===== config.mk =====
export PLATFORM = ihp-sg13g2
export DESIGN_NAME = adc_spi_reader
export DESIGN_NICKNAME = d
export VERILOG_FILES = /design/src/rtl/adc_pkg.sv /design/src/rtl/adc_spi_reader_sclk_gen.sv /design/src/rtl/adc_spi_reader.sv
export SDC_FILE = /design/constraint.sdc
export NUM_CORES = 1
export LEC_CHECK = 0
export BUFFER_PORTS_ARGS = -buffer_cell sg13g2_buf_2
export CORE_UTILIZATION = 64
export CTS_CLUSTER_DIAMETER = 50
export DETAILED_ROUTE_END_ITERATION = 7
export PLACE_DENSITY_LB_ADDON = 0.2
export SLEW_MARGIN = 5
export SYNTH_ARGS = -nofsm -noshare
export SYNTH_HDL_FRONTEND = slang
export SYNTH_HIERARCHICAL = 1
export SYNTH_SLANG_ARGS = --single-unit

===== constraint.sdc =====
create_clock -name clk -period 3.6 [get_ports clk]
set_clock_uncertainty 0.2 [all_clocks]
set_input_delay 0.18 -clock clk [delete_from_list [all_inputs] [get_ports clk]]
set_output_delay 0.18 -clock clk [all_outputs]
set_load 0.02 [all_outputs]

===== src/rtl/adc_pkg.sv =====
`default_nettype none
// +----------------------------------------------------------------------------+
// | Module      : adc_pkg                                                      |
// | Description : Shared definitions for the ADC display path: FSM state       |
// |               encoding, default timing parameters, sample bus width and a  |
// |               low-bit mask helper. Also imported by the BCD stage.         |
// | Revision    : 1.0 - initial release                                        |
// +----------------------------------------------------------------------------+
package adc_pkg;

    typedef enum logic [2:0] {
        ST_IDLE  = 3'd0,
        ST_SETUP = 3'd1,
        ST_SHIFT = 3'd2,
        ST_DONE  = 3'd3,
        ST_QUIET = 3'd4
    } adc_state_e;

    localparam int unsigned DEF_CLK_DIV   = 4;
    localparam int unsigned DEF_DATA_BITS = 12;
    localparam int unsigned DEF_QUIET_CYC = 20;
    localparam int unsigned SAMPLE_W      = 16;

    // Mask with the low 'bits' positions set; used to zero-extend a result.
    function automatic logic [SAMPLE_W-1:0] low_mask(input int unsigned bits);
        logic [SAMPLE_W-1:0] m;
        m = '0;
        for (int unsigned i = 0; i < SAMPLE_W; i++) begin
            m[i] = (i < bits);
        end
        return m;
    endfunction

endpackage
`default_nettype wire


===== src/rtl/adc_spi_reader_sclk_gen.sv =====
`default_nettype none
// +----------------------------------------------------------------------------+
// | Module      : adc_sclk_gen                                                 |
// | Description : SPI-mode-0 serial clock generator. Half-period counter,      |
// |               registered SCLK toggle, rise/fall ticks (asserted in the     |
// |               cycle before the corresponding SCLK edge) and a bit counter. |
// |               Held cleared (SCLK low) whenever en_i is low.                |
// | Ports       : clk, rst_n      - clock, async active-low reset              |
// |               en_i            - run (high only in SHIFT)                   |
// |               sclk_o          - registered serial clock, idle low          |
// |               rise_tick_o     - next edge takes SCLK 0->1                  |
// |               fall_tick_o     - next edge takes SCLK 1->0                  |
// |               last_bit_o      - current SCLK period is the final bit       |
// | Revision    : 1.0 - initial release                                        |
// +----------------------------------------------------------------------------+
module adc_sclk_gen #(
    parameter int unsigned CLK_DIV   = 4,
    parameter int unsigned DATA_BITS = 12
) (
    input  logic clk,
    input  logic rst_n,
    input  logic en_i,
    output logic sclk_o,
    output logic rise_tick_o,
    output logic fall_tick_o,
    output logic last_bit_o
);

    localparam logic [7:0] HALF_LAST = 8'(CLK_DIV - 1);
    localparam logic [4:0] BIT_LAST  = 5'(DATA_BITS - 1);

    logic [7:0] half_cnt_q, half_cnt_d;
    logic [4:0] bit_cnt_q,  bit_cnt_d;
    logic       sclk_q,     sclk_d;
    logic       w_half_end;

    assign w_half_end  = en_i && (half_cnt_q == HALF_LAST);
    assign rise_tick_o = w_half_end && !sclk_q;
    assign fall_tick_o = w_half_end &&  sclk_q;
    assign last_bit_o  = (bit_cnt_q == BIT_LAST);
    assign sclk_o      = sclk_q;

    always_comb begin
        half_cnt_d = half_cnt_q;
        bit_cnt_d  = bit_cnt_q;
        sclk_d     = sclk_q;
        if (!en_i) begin
            half_cnt_d = '0;
            bit_cnt_d  = '0;
            sclk_d     = 1'b0;
        end else if (w_half_end) begin
            half_cnt_d = '0;
            sclk_d     = ~sclk_q;
            // A bit period ends with its high phase.
            if (sclk_q) begin
                bit_cnt_d = bit_cnt_q + 5'd1;
            end
        end else begin
            half_cnt_d = half_cnt_q + 8'd1;
        end
    end

    always_ff @(posedge clk or negedge rst_n) begin
        if (!rst_n) begin
            half_cnt_q <= '0;
            bit_cnt_q  <= '0;
            sclk_q     <= 1'b0;
        end else begin
            half_cnt_q <= half_cnt_d;
            bit_cnt_q  <= bit_cnt_d;
            sclk_q     <= sclk_d;
        end
    end

endmodule
`default_nettype wire


===== src/rtl/adc_spi_reader.sv =====
`default_nettype none
// +----------------------------------------------------------------------------+
// | Module      : adc_spi_reader                                               |
// | Description : Reads a serial SPI-mode-0 ADC: frames cs_n, clocks in        |
// |               DATA_BITS bits MSB-first and presents the result             |
// |               right-justified on a 16-bit bus with a one-cycle strobe.     |
// |               Conversions repeat while en is high.                         |
// | Ports       : clk, rst_n      - clock, async active-low reset              |
// |               en              - level, run conversions                     |
// |               adc_miso        - ADC serial data                            |
// |               adc_cs_n        - ADC chip select (registered)               |
// |               adc_sclk        - ADC serial clock (registered, idle low)    |
// |               sample          - last completed result, zero-extended       |
// |               sample_valid    - one-cycle pulse when sample updates        |
// |               busy            - high outside IDLE                          |
// | Revision    : 1.0 - initial release                                        |
// +----------------------------------------------------------------------------+
module adc_spi_reader
    import adc_pkg::*;
#(
    parameter int unsigned CLK_DIV   = DEF_CLK_DIV,
    parameter int unsigned DATA_BITS = DEF_DATA_BITS,
    parameter int unsigned QUIET_CYC = DEF_QUIET_CYC
) (
    input  logic                clk,
    input  logic                rst_n,
    input  logic                en,
    input  logic                adc_miso,
    output logic                adc_cs_n,
    output logic                adc_sclk,
    output logic [SAMPLE_W-1:0] sample,
    output logic                sample_valid,
    output logic                busy
);

    generate
        if (CLK_DIV < 2 || CLK_DIV > 255) begin : g_bad_clk_div
            $error("adc_spi_reader: CLK_DIV=%0d outside 2..255", CLK_DIV);
        end
        if (DATA_BITS < 1 || DATA_BITS > SAMPLE_W) begin : g_bad_data_bits
            $error("adc_spi_reader: DATA_BITS=%0d outside 1..16", DATA_BITS);
        end
        if (QUIET_CYC < 1 || QUIET_CYC > 65535) begin : g_bad_quiet_cyc
            $error("adc_spi_reader: QUIET_CYC=%0d outside 1..65535", QUIET_CYC);
        end
    endgenerate

    localparam logic [15:0]         SETUP_LAST  = 16'(CLK_DIV - 1);
    localparam logic [15:0]         QUIET_LAST  = 16'(QUIET_CYC - 1);
    localparam logic [SAMPLE_W-1:0] RESULT_MASK = low_mask(DATA_BITS);

    adc_state_e          state_q, state_d;
    logic [15:0]         cnt_q, cnt_d;
    logic [SAMPLE_W-1:0] shift_q, shift_d;
    logic [SAMPLE_W-1:0] sample_q, sample_d;
    logic                valid_q, valid_d;
    logic                cs_n_q, cs_n_d;
    logic                w_rise, w_fall, w_last;

    adc_sclk_gen #(
        .CLK_DIV   (CLK_DIV),
        .DATA_BITS (DATA_BITS)
    ) u_sclk_gen (
        .clk         (clk),
        .rst_n       (rst_n),
        .en_i        (state_q == ST_SHIFT),
        .sclk_o      (adc_sclk),
        .rise_tick_o (w_rise),
        .fall_tick_o (w_fall),
        .last_bit_o  (w_last)
    );

    always_comb begin
        state_d  = state_q;
        cnt_d    = cnt_q;
        shift_d  = shift_q;
        case (state_q)
            ST_IDLE: begin
                cnt_d   = '0;
                shift_d = '0;
                if (en) begin
                    state_d = ST_SETUP;
                end
            end
            ST_SETUP: begin
                if (cnt_q == SETUP_LAST) begin
                    cnt_d   = '0;
                    state_d = ST_SHIFT;
                end else begin
                    cnt_d = cnt_q + 16'd1;
                end
            end
            ST_SHIFT: begin
                // Shift on the edge that raises SCLK. Bits above DATA_BITS
                // are stale and masked off when the result is published.
                if (w_rise) begin
                    shift_d = {shift_q[SAMPLE_W-2:0], adc_miso};
                end
                if (w_fall && w_last) begin
                    state_d = ST_DONE;
                end
            end
            ST_DONE: begin
                cnt_d   = '0;
                state_d = ST_QUIET;
            end
            ST_QUIET: begin
                if (cnt_q == QUIET_LAST) begin
                    cnt_d   = '0;
                    state_d = ST_IDLE;
                end else begin
                    cnt_d = cnt_q + 16'd1;
                end
            end
            default: begin
                state_d = ST_IDLE;
            end
        endcase

        // Outputs are registered from the next state so they line up with it.
        valid_d  = (state_d == ST_DONE);
        sample_d = valid_d ? (shift_q & RESULT_MASK) : sample_q;
        cs_n_d   = !((state_d == ST_SETUP) || (state_d == ST_SHIFT));
    end

    always_ff @(posedge clk or negedge rst_n) begin
        if (!rst_n) begin
            state_q  <= ST_IDLE;
            cnt_q    <= '0;
            shift_q  <= '0;
            sample_q <= '0;
            valid_q  <= 1'b0;
            cs_n_q   <= 1'b1;
        end else begin
            state_q  <= state_d;
            cnt_q    <= cnt_d;
            shift_q  <= shift_d;
            sample_q <= sample_d;
            valid_q  <= valid_d;
            cs_n_q   <= cs_n_d;
        end
    end

    assign adc_cs_n     = cs_n_q;
    assign sample       = sample_q;
    assign sample_valid = valid_q;
    assign busy         = (state_q != ST_IDLE);

endmodule
`default_nettype wire


==> results of run 1 <==
final cells by class:
class,instances,area [sq um]
Tie cell,4,29.0
Clock buffer,17,392
Sequential cell,59,2890
Fill cell,339,2020
Multi-Input combinational cell,184,2020
Timing Repair Buffer,44,381
Clock inverter,5,27.2
Inverter,24,131
routing by layer:
layer | track usage [%] | up-vias
Metal5 | 0 | -
Metal4 | 0 | 2
Metal3 | 11.6 | 44
Metal2 | 19.1 | 982
Metal1 | - | 1142
power groups by stage:
stage | registers, mW | logic (mW) | clock network (mW)
3_5_place_dp | 0.888 | 0.0148 | 0
2_1_floorplan | 0.888 | 0.00404 | 0
4_1_cts | 0.880 | 0.0168 | 0.532
3_3_place_gp | 0.888 | 0.0144 | 0
6_report | 0.880 | 0.0167 | 0.519
5_1_grt | 0.879 | 0.0187 | 0.561
kinds of logic (layout without fill, tap and decap cells):
| logic type | after synthesis | count (layout) | synth area share [%] |
|---|---|---|---|
| other | 1 | 4 | 0.136 |
| AND/OR/NAND/NOR | 115 | 115 | 21.4 |
| flip-flops | 59 | 59 | 54.2 |
| multiplexers | 15 | 15 | 5.10 |
| buffers and inverters | 43 | 90 | 7.92 |
| XOR/XNOR | 15 | 15 | 4.08 |
| AO/OA/AOI/OAI | 39 | 39 | 7.16 |
placed cells by master, fill, tap and decap left out, types with 13 or more instances in the layout:
master     n
buf_8     16
inv_1     29
buf_1     22
nand3_1   13
mux2_1    15
nor2_1    24
o21ai_1   14
dfrbpq_1  59
buf_2     19
how the worst max path moves through the flow:
stage | end | cells past startpoint | start
after floorplan | sample[0]$_DFFE_PN0P_ | 7 | u_sclk_gen/sclk_o$_DFFE_PN0P_
after global placement | sample[9]$_DFFE_PN0P_ | 6 | u_sclk_gen/half_cnt_q[3]$_DFF_PN0_
after detailed placement | sample[1]$_DFFE_PN0P_ | 6 | u_sclk_gen/half_cnt_q[3]$_DFF_PN0_
after CTS | sample[3]$_DFFE_PN0P_ | 6 | u_sclk_gen/half_cnt_q[3]$_DFF_PN0_
after global routing | sample[3]$_DFFE_PN0P_ | 6 | u_sclk_gen/half_cnt_q[3]$_DFF_PN0_
final | sample[3]$_DFFE_PN0P_ | 6 | u_sclk_gen/half_cnt_q[3]$_DFF_PN0_
registers in the layout, summed over array words and instances, names as in the netlist:
register / flops
state_q: 3
u_sclk_gen/sclk_o: 1
cnt_q: 16
sample: 12
adc_cs_n: 1
u_sclk_gen/half_cnt_q: 8
u_sclk_gen/bit_cnt_q: 5
sample_valid: 1
shift_q: 12
metrics by stage:
step / instance area [sq um] / std cells / setup WS (ns)
3_3_place_gp: 5400 / 312 / 1.83
4_1_cts: 5870 / 337 / 1.76
3_5_place_dp: 5400 / 312 / 1.79
6_report: 5870 / 337 / 1.76
2_1_floorplan: 5360 / 290 / 2.11
5_1_grt: 5870 / 337 / 1.66
what timing repair did:
action                                 4_1_cts  5_1_grt
hold buffers                                 3        0
endpoints found under the hold margin        6        0
setup buffers                                0        0
==> results.ini, run 1 <==
[power_and_ir_drop]
p_comb_share_pct=1.2
seqPwrFrac_pct=62.1
switching_power_mw=0.195
intPower_mw=1.22
ir_drop_mv=2.78
p_per_area_mw_per_mm2=241
switching_share_pct=13.8
total_leakage_power_nw=161
total_power_mw=1.42
p_clk_share_pct=36.7

[route]
top_layer_used=Metal5
viasPerCell=6.44
first_pass_iters=4
wl_metal2_um=4230
metal4_length_um=247
num_vias=2170
post_drt_wl_per_cell_um=23.5
final_antenna_net_count=0
drt_iter0_markers=182
wl_metal3_um=3420
drcViolationCount=0
wl_um=7910

[sta]
slew_headroom_pct=88.7
setup_viol=0
fin_tns_setup_ns=0
period_minus_slack_ns=1.84
worst_slew_pin_slew_ns=0.284
max_freq_ghz=0.544
hold_violations=0
drv_slew=0
fin_crit_sh_pct=51.0
hold_slack_ns=0.111
rsz0062_at_grt=false
drv_fanout=1

[placed_design]
hpwlAfterDp_um=5840
portBuffers=19
gp_congestion=0.468

[critical_path]
r2r-end=sample[3]$_DFFE_PN0P_
cp-end-kind=flip-flop
critPathArrivalTime_ns=1.84
required_ns=3.60
path_delay_family=simple AND/OR/NAND/NOR gates
worst_r2r_path_depth=6
r2r_start=u_sclk_gen/half_cnt_q[3]$_DFF_PN0_
crit_buf_inv=1
crit_slowest_cell=and4_1
crit_chain=or4_1, nor4_1, and2_1, and4_1, buf_1, mux2_1
rrSetupSlack_ns=1.76
worst_path_largest_cell_delay_ns=0.29
crit_type=reg2reg
crit_fanout=8
worstSetupStartpointType=flip-flop

[clocking]
insertion_delay_ns=0.32
cts_buffer_depth=2
clkSlewWorstSetupHoldPaths_ns=0.03
cts_sinks=59
cts_made_buffers=17
cts_resized=0
tritoncts=built
clock-root-buffer=buf_4
cts_max_level=4

[yosys]
synth-seq-area-share_pct=54.2
synthMostInstantiatedCell=dfrbpq_1
synth_top_area_share_pct=54.2
yosys-top-cells-count=59 x dfrbpq_1, 24 x inv_1, 24 x nor2_1
yosys_warnings=4
synth_cell_types=35
synthFlopType=dfrbpq_1
syn-cell-area_sq_mm=0.00534
synth_cells=287
ys_ff_latch=59
yosysTopAreaCell=dfrbpq_1
synthTopCellsByArea=dfrbpq_1 54%, mux2_1 5.1%, nor2_1 3.3%, xnor2_1 3.0%, inv_1 2.4%
postSynthAreaPerCell_sq_um=18.6

[floorplan]
dieArea_sq_mm=0.0160
num_rows=23
io_pins=24
dieWidth_um=126
coreArea_sq_mm=0.00789
start_util_pct=67.7
fp.dieH_um=126
taps=0

[cells_and_area]
fin_util_pct=74.4
nets=338
syn_to_final_growth_pct=9.93
drive_above_1_share_pct=12.5
n_antenna_cell=0

[job]
drv_cap=0

[global_routing]
grt_pass1_vias=2236
grt_max_degree=17
grt_pass1_wl_um=13300
antenna_found_initial=0
grt_usage_pct=7.46
overflow=0

[min_path]
hp-class=reg2reg
hold-path-cell-count=1
worst_hold_path.endpoint=u_sclk_gen/half_cnt_q[0]$_DFF_PN0_
hp-start=u_sclk_gen/half_cnt_q[0]$_DFF_PN0_

[outcome]
violations=max-fanout violations
status=finished, violations left

(Power assumes the default switching activity.)
==> run 2, diff against run 1 <==
--- a/config.mk
+++ b/config.mk
@@ -6,7 +6,7 @@
 export NUM_CORES = 1
 export LEC_CHECK = 0
 export BUFFER_PORTS_ARGS = -buffer_cell sg13g2_buf_2
-export CORE_UTILIZATION = 64
+export CORE_UTILIZATION = 53
 export CTS_CLUSTER_DIAMETER = 50
 export DETAILED_ROUTE_END_ITERATION = 7
 export PLACE_DENSITY_LB_ADDON = 0.2
==> constraint.sdc (replaced) <==
create_clock -name clk -period 1.63 [get_ports clk]
set_clock_uncertainty 0.2 [all_clocks]
set_input_delay 0.0815 -clock clk [delete_from_list [all_inputs] [get_ports clk]]
set_output_delay 0.0815 -clock clk [all_outputs]
set_load 0.02 [all_outputs]
==> run 2 against run 1 <==
Effect of this change:
- register-to-register slack got worse by 1.7 ns
- hold slack gained 0.0028 ns
- core utilization is 13 points lower
- clock power is 120% higher
- non-clock buffer count up 13
- clock-buffer cell count is the same
- total power is 120% higher
- global-route usage down 0.84 points
- sequential cell count is the same
- critical path depth did not move
- the run still ends with max-fanout violations unresolved
- die area grew 15%
- critical path type unchanged
==> results.ini, run 2 (synthesis gave the netlist of run 1 again) <==
[outcome]
status=finished, violations left
violations=max-fanout violations

[floorplan]
dieWidth_um=135  ; +7.1%
dieArea_sq_mm=0.0183  ; +15%
fp.dieH_um=135  ; +7.1%
num_rows=26  ; +13%
coreArea_sq_mm=0.00981  ; +24%
io_pins=24  ; unchanged
start_util_pct=54.4  ; -13 points
taps=0  ; unchanged

[clocking]
tritoncts=built
cts_sinks=59  ; unchanged
cts_max_level=4  ; unchanged
clock-root-buffer=buf_4
insertion_delay_ns=0.32  ; about the same
clkSlewWorstSetupHoldPaths_ns=0.03  ; about the same
cts_made_buffers=17  ; unchanged
cts_buffer_depth=2  ; unchanged

[route]
final_antenna_net_count=0  ; unchanged
wl_metal2_um=4280  ; +1.3%
post_drt_wl_per_cell_um=22.7  ; -3.3%
num_vias=2138  ; -1.5%
wl_um=7940  ; +0.38%
viasPerCell=6.11  ; -5.1%
wl_metal3_um=3510  ; +2.7%
drt_iter0_markers=110  ; -40%
drcViolationCount=0  ; unchanged
metal4_length_um=151  ; -39%
first_pass_iters=4  ; unchanged

[sta]
drv_slew=0  ; unchanged
fin_crit_sh_pct=94.1  ; +43 points
hold_slack_ns=0.114  ; +0.00282 ns
slew_headroom_pct=89.5  ; +0.80 points
fin_ws_ns=0.0957  ; -1.67 ns
hold_violations=0  ; unchanged
worst_slew_pin_slew_ns=0.263  ; -0.0200 ns
setup_viol=0  ; unchanged
period_minus_slack_ns=1.53  ; -0.303 ns
drv_fanout=1  ; unchanged
max_freq_ghz=0.652  ; +20%
fin_tns_setup_ns=0  ; unchanged
rsz0062_at_grt=false

[critical_path]
crit_fanout=3  ; -5
worstSetupStartpointType=flip-flop
required_ns=1.63  ; -1.97 ns
critPathArrivalTime_ns=1.54  ; -0.30 ns
cp-end-kind=flip-flop
rrSetupSlack_ns=0.1  ; -1.67 ns
crit_type=reg2reg

[power_and_ir_drop]
ir_drop_mv=6.61  ; +140%
p_per_area_mw_per_mm2=522  ; +120%
total_power_mw=3.13  ; +120%
total_leakage_power_nw=279  ; +73%

[cells_and_area]
n_antenna_cell=0  ; unchanged
multi_input_area_sq_mm=0.00203  ; +0.72%
seq_area_sq_mm=0.00289  ; unchanged
final_common_cell=dfrbpq_1
most-common-layout-cells=59 x dfrbpq_1, 31 x buf_1, 29 x inv_1, 24 x nor2_1, 22 x buf_2
nets=351  ; +3.8%
largest-register=cnt_q
fillers=475  ; +40%
syn_to_final_growth_pct=12.4
largest_register_ffs=16  ; unchanged
drive_above_1_share_pct=13.7  ; +1.3 points

[global_routing]
metal2_usage_pct=17.1  ; -2.0 points
grt_pass1_vias=2292  ; +2.5%
antenna_found_initial=0  ; unchanged
use_metal3_pct=10.2  ; -1.4 points
overflow=0  ; unchanged
grt_max_degree=17  ; unchanged
grt_usage_pct=6.63  ; -0.84 points
grt_pass1_wl_um=13600  ; +2.4%
grt_use_metal4_pct=0  ; unchanged
busiest_layer=Metal2

[placed_design]
gp_congestion=0.454  ; -2.9%
portBuffers=19  ; unchanged
dp_slack_ns=0.0704  ; -1.72 ns
hpwlAfterDp_um=5830  ; -0.19%

[min_path]
hp-class=reg2reg

[job]
drv_cap=0  ; unchanged

-- run 2: per-layer routing --
layer | up-vias | part of all wire, %
Metal1 | 1174 | -
Metal2 | 938 | 54
Metal3 | 26 | 44
Metal4 | 0 | 1.9
Metal5 | - | 0
-- run 2: layout make-up --
class                           count  area share (%)
Sequential cell                    59            48.2
Clock inverter                      5           0.454
Timing Repair Buffer               57            8.29
Tie cell                            4           0.484
Clock buffer                       17            6.53
Multi-Input combinational cell    184            33.9
Inverter                           24            2.18
-- run 2: path summary, 6_finish.rpt --
path,from,endpoint,cells after the start
hold / removal,sample[3]$_DFFE_PN0P_,sample[3]$_DFFE_PN0P_,1
setup reg to reg,u_sclk_gen/half_cnt_q[3]$_DFF_PN0_,sample[7]$_DFFE_PN0P_,6
hold reg to reg,sample[3]$_DFFE_PN0P_,sample[3]$_DFFE_PN0P_,1
min in group asynchronous,rst_n,u_sclk_gen/half_cnt_q[6]$_DFF_PN0_,2
max in group asynchronous,rst_n,cnt_q[14]$_DFFE_PN0P_,4
setup / recovery,u_sclk_gen/half_cnt_q[3]$_DFF_PN0_,sample[7]$_DFFE_PN0P_,6
-- run 2: critical path, cell delays in order, from the launching register on --
cell and delay [ns]:
dfrbpq_1 0.18, or4_1 0.23, nor4_2 0.13, and2_1 0.12, and4_1 0.20, buf_1 0.15
mux2_1 0.20
-- run 2: repair_timing --
| item | 4_1_cts | 5_1_grt |
|---|---|---|
| setup buffers | 0 | 0 |
| gates resized for setup | 0 | 2 |
| hold endpoints to repair | 18 | 0 |
| hold buffers | 3 | 0 |
| endpoints found under the setup margin | 0 | 11 |
-- run 2: metrics by stage --
step | area [sq um] | util (%) | cells
finish | 6000 | 61.1 | 350
global route | 6000 | 61.1 | 350
CTS | 5980 | 61.0 | 350
detailed placement | 5520 | 56.2 | 325
global placement | 5520 | 56.2 | 325
floorplan | 5360 | - | 290
-- run 2: report_power, final --
group	switching (mW)	internal (mW)
clock network	0.405	0.746
logic	0.0265	0.0120
registers	0.00345	1.94
==> run 3, diff against run 2 <==
--- a/config.mk
+++ b/config.mk
@@ -9,6 +9,7 @@
 export CORE_UTILIZATION = 53
 export CTS_CLUSTER_DIAMETER = 50
 export DETAILED_ROUTE_END_ITERATION = 7
+export MAX_ROUTING_LAYER = Metal4
 export PLACE_DENSITY_LB_ADDON = 0.2
 export SLEW_MARGIN = 5
 export SYNTH_ARGS = -nofsm -noshare
==> run 3 against run 2 <==
Effect of this change:
- the run still ends with max-fanout violations unresolved
- cell count stayed put
- die area unchanged
- via count rose by 0.98%
- register-to-register slack about the same
- core utilization unchanged
- global-route usage is 2.6 points higher
- first-iteration DRC count decreased by 4.5%
- fmax is 0.30% higher
- clock-buffer cell count did not move
- sequential cell count unchanged
- clock power barely moved
- total power barely moved
- largest power group unchanged
==> results.ini, run 3 (synthesis gave the netlist of run 1 again) <==
[floorplan]
dieWidth_um=135  ; unchanged
io_pins=24  ; unchanged
dieArea_sq_mm=0.0183  ; unchanged
start_util_pct=54.4  ; unchanged
coreArea_sq_mm=0.00981  ; unchanged
taps=0  ; unchanged
num_rows=26  ; unchanged
fp.dieH_um=135  ; unchanged

[sta]
period_minus_slack_ns=1.53  ; -0.00459 ns
hold_slack_ns=0.114  ; +0.0000290 ns
fin_tns_setup_ns=0  ; unchanged
drv_fanout=1  ; unchanged
fin_ws_ns=0.100  ; +0.00459 ns
fin_crit_sh_pct=93.8  ; -0.28 points
rsz0062_at_grt=false
slew_headroom_pct=89.5  ; about the same
setup_viol=0  ; unchanged
drv_slew=0  ; unchanged
max_freq_ghz=0.654  ; +0.30%
worst_slew_pin_slew_ns=0.263  ; -0.000128 ns
hold_violations=0  ; unchanged

[power_and_ir_drop]
switching_power_mw=0.435  ; about the same
p_per_area_mw_per_mm2=522  ; about the same
ir_drop_mv=6.61  ; about the same
total_leakage_power_nw=279  ; unchanged
p_clk_share_pct=36.7  ; about the same
switching_share_pct=13.9  ; about the same
seqPwrFrac_pct=62.0  ; about the same
p_comb_share_pct=1.2  ; about the same
intPower_mw=2.70  ; about the same

[critical_path]
required_ns=1.63  ; about the same
worstSetupStartpointType=flip-flop
r2r-end=sample[7]$_DFFE_PN0P_
r2r_start=u_sclk_gen/half_cnt_q[3]$_DFF_PN0_
crit_type=reg2reg
rrSetupSlack_ns=0.10  ; about the same
worst_r2r_path_depth=6  ; unchanged
cp-end-kind=flip-flop
crit_fanout=3  ; unchanged
critPathArrivalTime_ns=1.53  ; about the same

[route]
drt_iter0_markers=105  ; -4.5%
final_antenna_net_count=0  ; unchanged
viasPerCell=6.17  ; +0.98%
wl_um=7930  ; -0.18%
drcViolationCount=0  ; unchanged
post_drt_wl_per_cell_um=22.7  ; -0.18%
first_pass_iters=4  ; unchanged
num_vias=2159  ; +0.98%

[placed_design]
hpwlAfterDp_um=5830  ; unchanged
portBuffers=19  ; unchanged
dpl_cell_area_sq_mm=0.00552  ; unchanged
gp_congestion=0.559  ; +23%
dp_slack_ns=0.0704  ; unchanged

[cells_and_area]
largest-register=cnt_q
n_antenna_cell=0  ; unchanged
fin_area_sq_mm=0.00600  ; unchanged
nets=351  ; unchanged
fillers=475  ; unchanged
multi_input_area_sq_mm=0.00203  ; unchanged
largest_register_ffs=16  ; unchanged
seq_area_sq_mm=0.00289  ; unchanged
most-common-layout-cells=59 x dfrbpq_1, 31 x buf_1, 29 x inv_1, 24 x nor2_1, 22 x buf_2
drive_above_1_share_pct=13.7  ; unchanged
final_common_cell=dfrbpq_1
syn_to_final_growth_pct=12.4  ; unchanged

[global_routing]
use_metal3_pct=10.2  ; -0.020 points
grt_pass1_wl_um=13600  ; +0.10%
grt_pass1_vias=2307  ; +0.65%
grt_use_metal4_pct=0  ; unchanged
busiest_layer=Metal2
grt_usage_pct=9.19  ; +2.6 points
grt_max_degree=17  ; unchanged
overflow=0  ; unchanged
antenna_found_initial=0  ; unchanged
metal2_usage_pct=17.1  ; -0.052 points

[clocking]
cts_buffer_depth=2  ; unchanged
insertion_delay_ns=0.32  ; about the same
cts_sinks=59  ; unchanged
tritoncts=built
cts_made_buffers=17  ; unchanged
cts_max_level=4  ; unchanged
clock-root-buffer=buf_4
cts_setup_buffers=0  ; unchanged
clkSlewWorstSetupHoldPaths_ns=0.03  ; about the same

[outcome]
status=finished, violations left
violations=max-fanout violations

[min_path]
hold-path-cell-count=4  ; +3
hp-start=adc_miso
hp-class=in2reg
worst_hold_path.endpoint=shift_q[0]$_DFFE_PN0P_

[job]
drv_cap=0  ; unchanged

[run 3: metrics by stage]
stage          util, %  power, mW  cells
6_report          61.1       3.13    350
5_1_grt           61.1       3.23    350
4_1_cts           61.0       3.16    350
3_5_place_dp      56.2       2.00    325
3_3_place_gp      56.2       2.00    325
2_1_floorplan        -       1.97    290
[run 3: worst max-delay path, stage by stage, from the launching register on]
cell and delay [ns]:
dfrbpq_1 0.18, or4_1 0.23, nor4_2 0.13, and2_1 0.12, and4_1 0.20, buf_1 0.14, mux2_1 0.19
[run 3: repair_timing]
item | CTS | global route
hold endpoints to repair | 18 | 0
hold buffers | 3 | 0
gates resized for setup | 0 | 2
setup endpoints to repair | 0 | 12
[run 3: power groups by stage]
stage	clock, mW	sequential [mW]	combinational, mW
finish	1.15	1.94	0.0385
global route	1.25	1.94	0.0431
CTS	1.18	1.94	0.0390
detailed placement	0	1.96	0.0347
global placement	0	1.96	0.0340
floorplan	0	1.96	0.00888
[run 3: worst max-delay path by stage]
stage               slack, ns                               start  depth (start not counted)                      to
floorplan                0.14       u_sclk_gen/sclk_o$_DFFE_PN0P_                          7   sample[0]$_DFFE_PN0P_
global placement         0.11  u_sclk_gen/half_cnt_q[0]$_DFF_PN0_                          6   sample[6]$_DFFE_PN0P_
detailed placement       0.07  u_sclk_gen/half_cnt_q[0]$_DFF_PN0_                          6   sample[4]$_DFFE_PN0P_
CTS                      0.02  u_sclk_gen/half_cnt_q[0]$_DFF_PN0_                          6   sample[7]$_DFFE_PN0P_
global route            0.002                state_q[1]$_DFF_PN0_                          8  shift_q[7]$_DFFE_PN0P_
finish                   0.10  u_sclk_gen/half_cnt_q[3]$_DFF_PN0_                          6   sample[7]$_DFFE_PN0P_
[run 3: cell type report]
type,instances,share of cell area (%)
Clock buffer,17,6.53
Timing Repair Buffer,57,8.29
Tie cell,4,0.484
Multi-Input combinational cell,184,33.9
Clock inverter,5,0.454
Inverter,24,2.18
Sequential cell,59,48.2
[run 3: layer usage]
metal,wire length (um),vias to the layer above
Metal4,147,0
Metal2,4290,949
Metal3,3490,33
Metal1,-,1177
Metal5,0,-
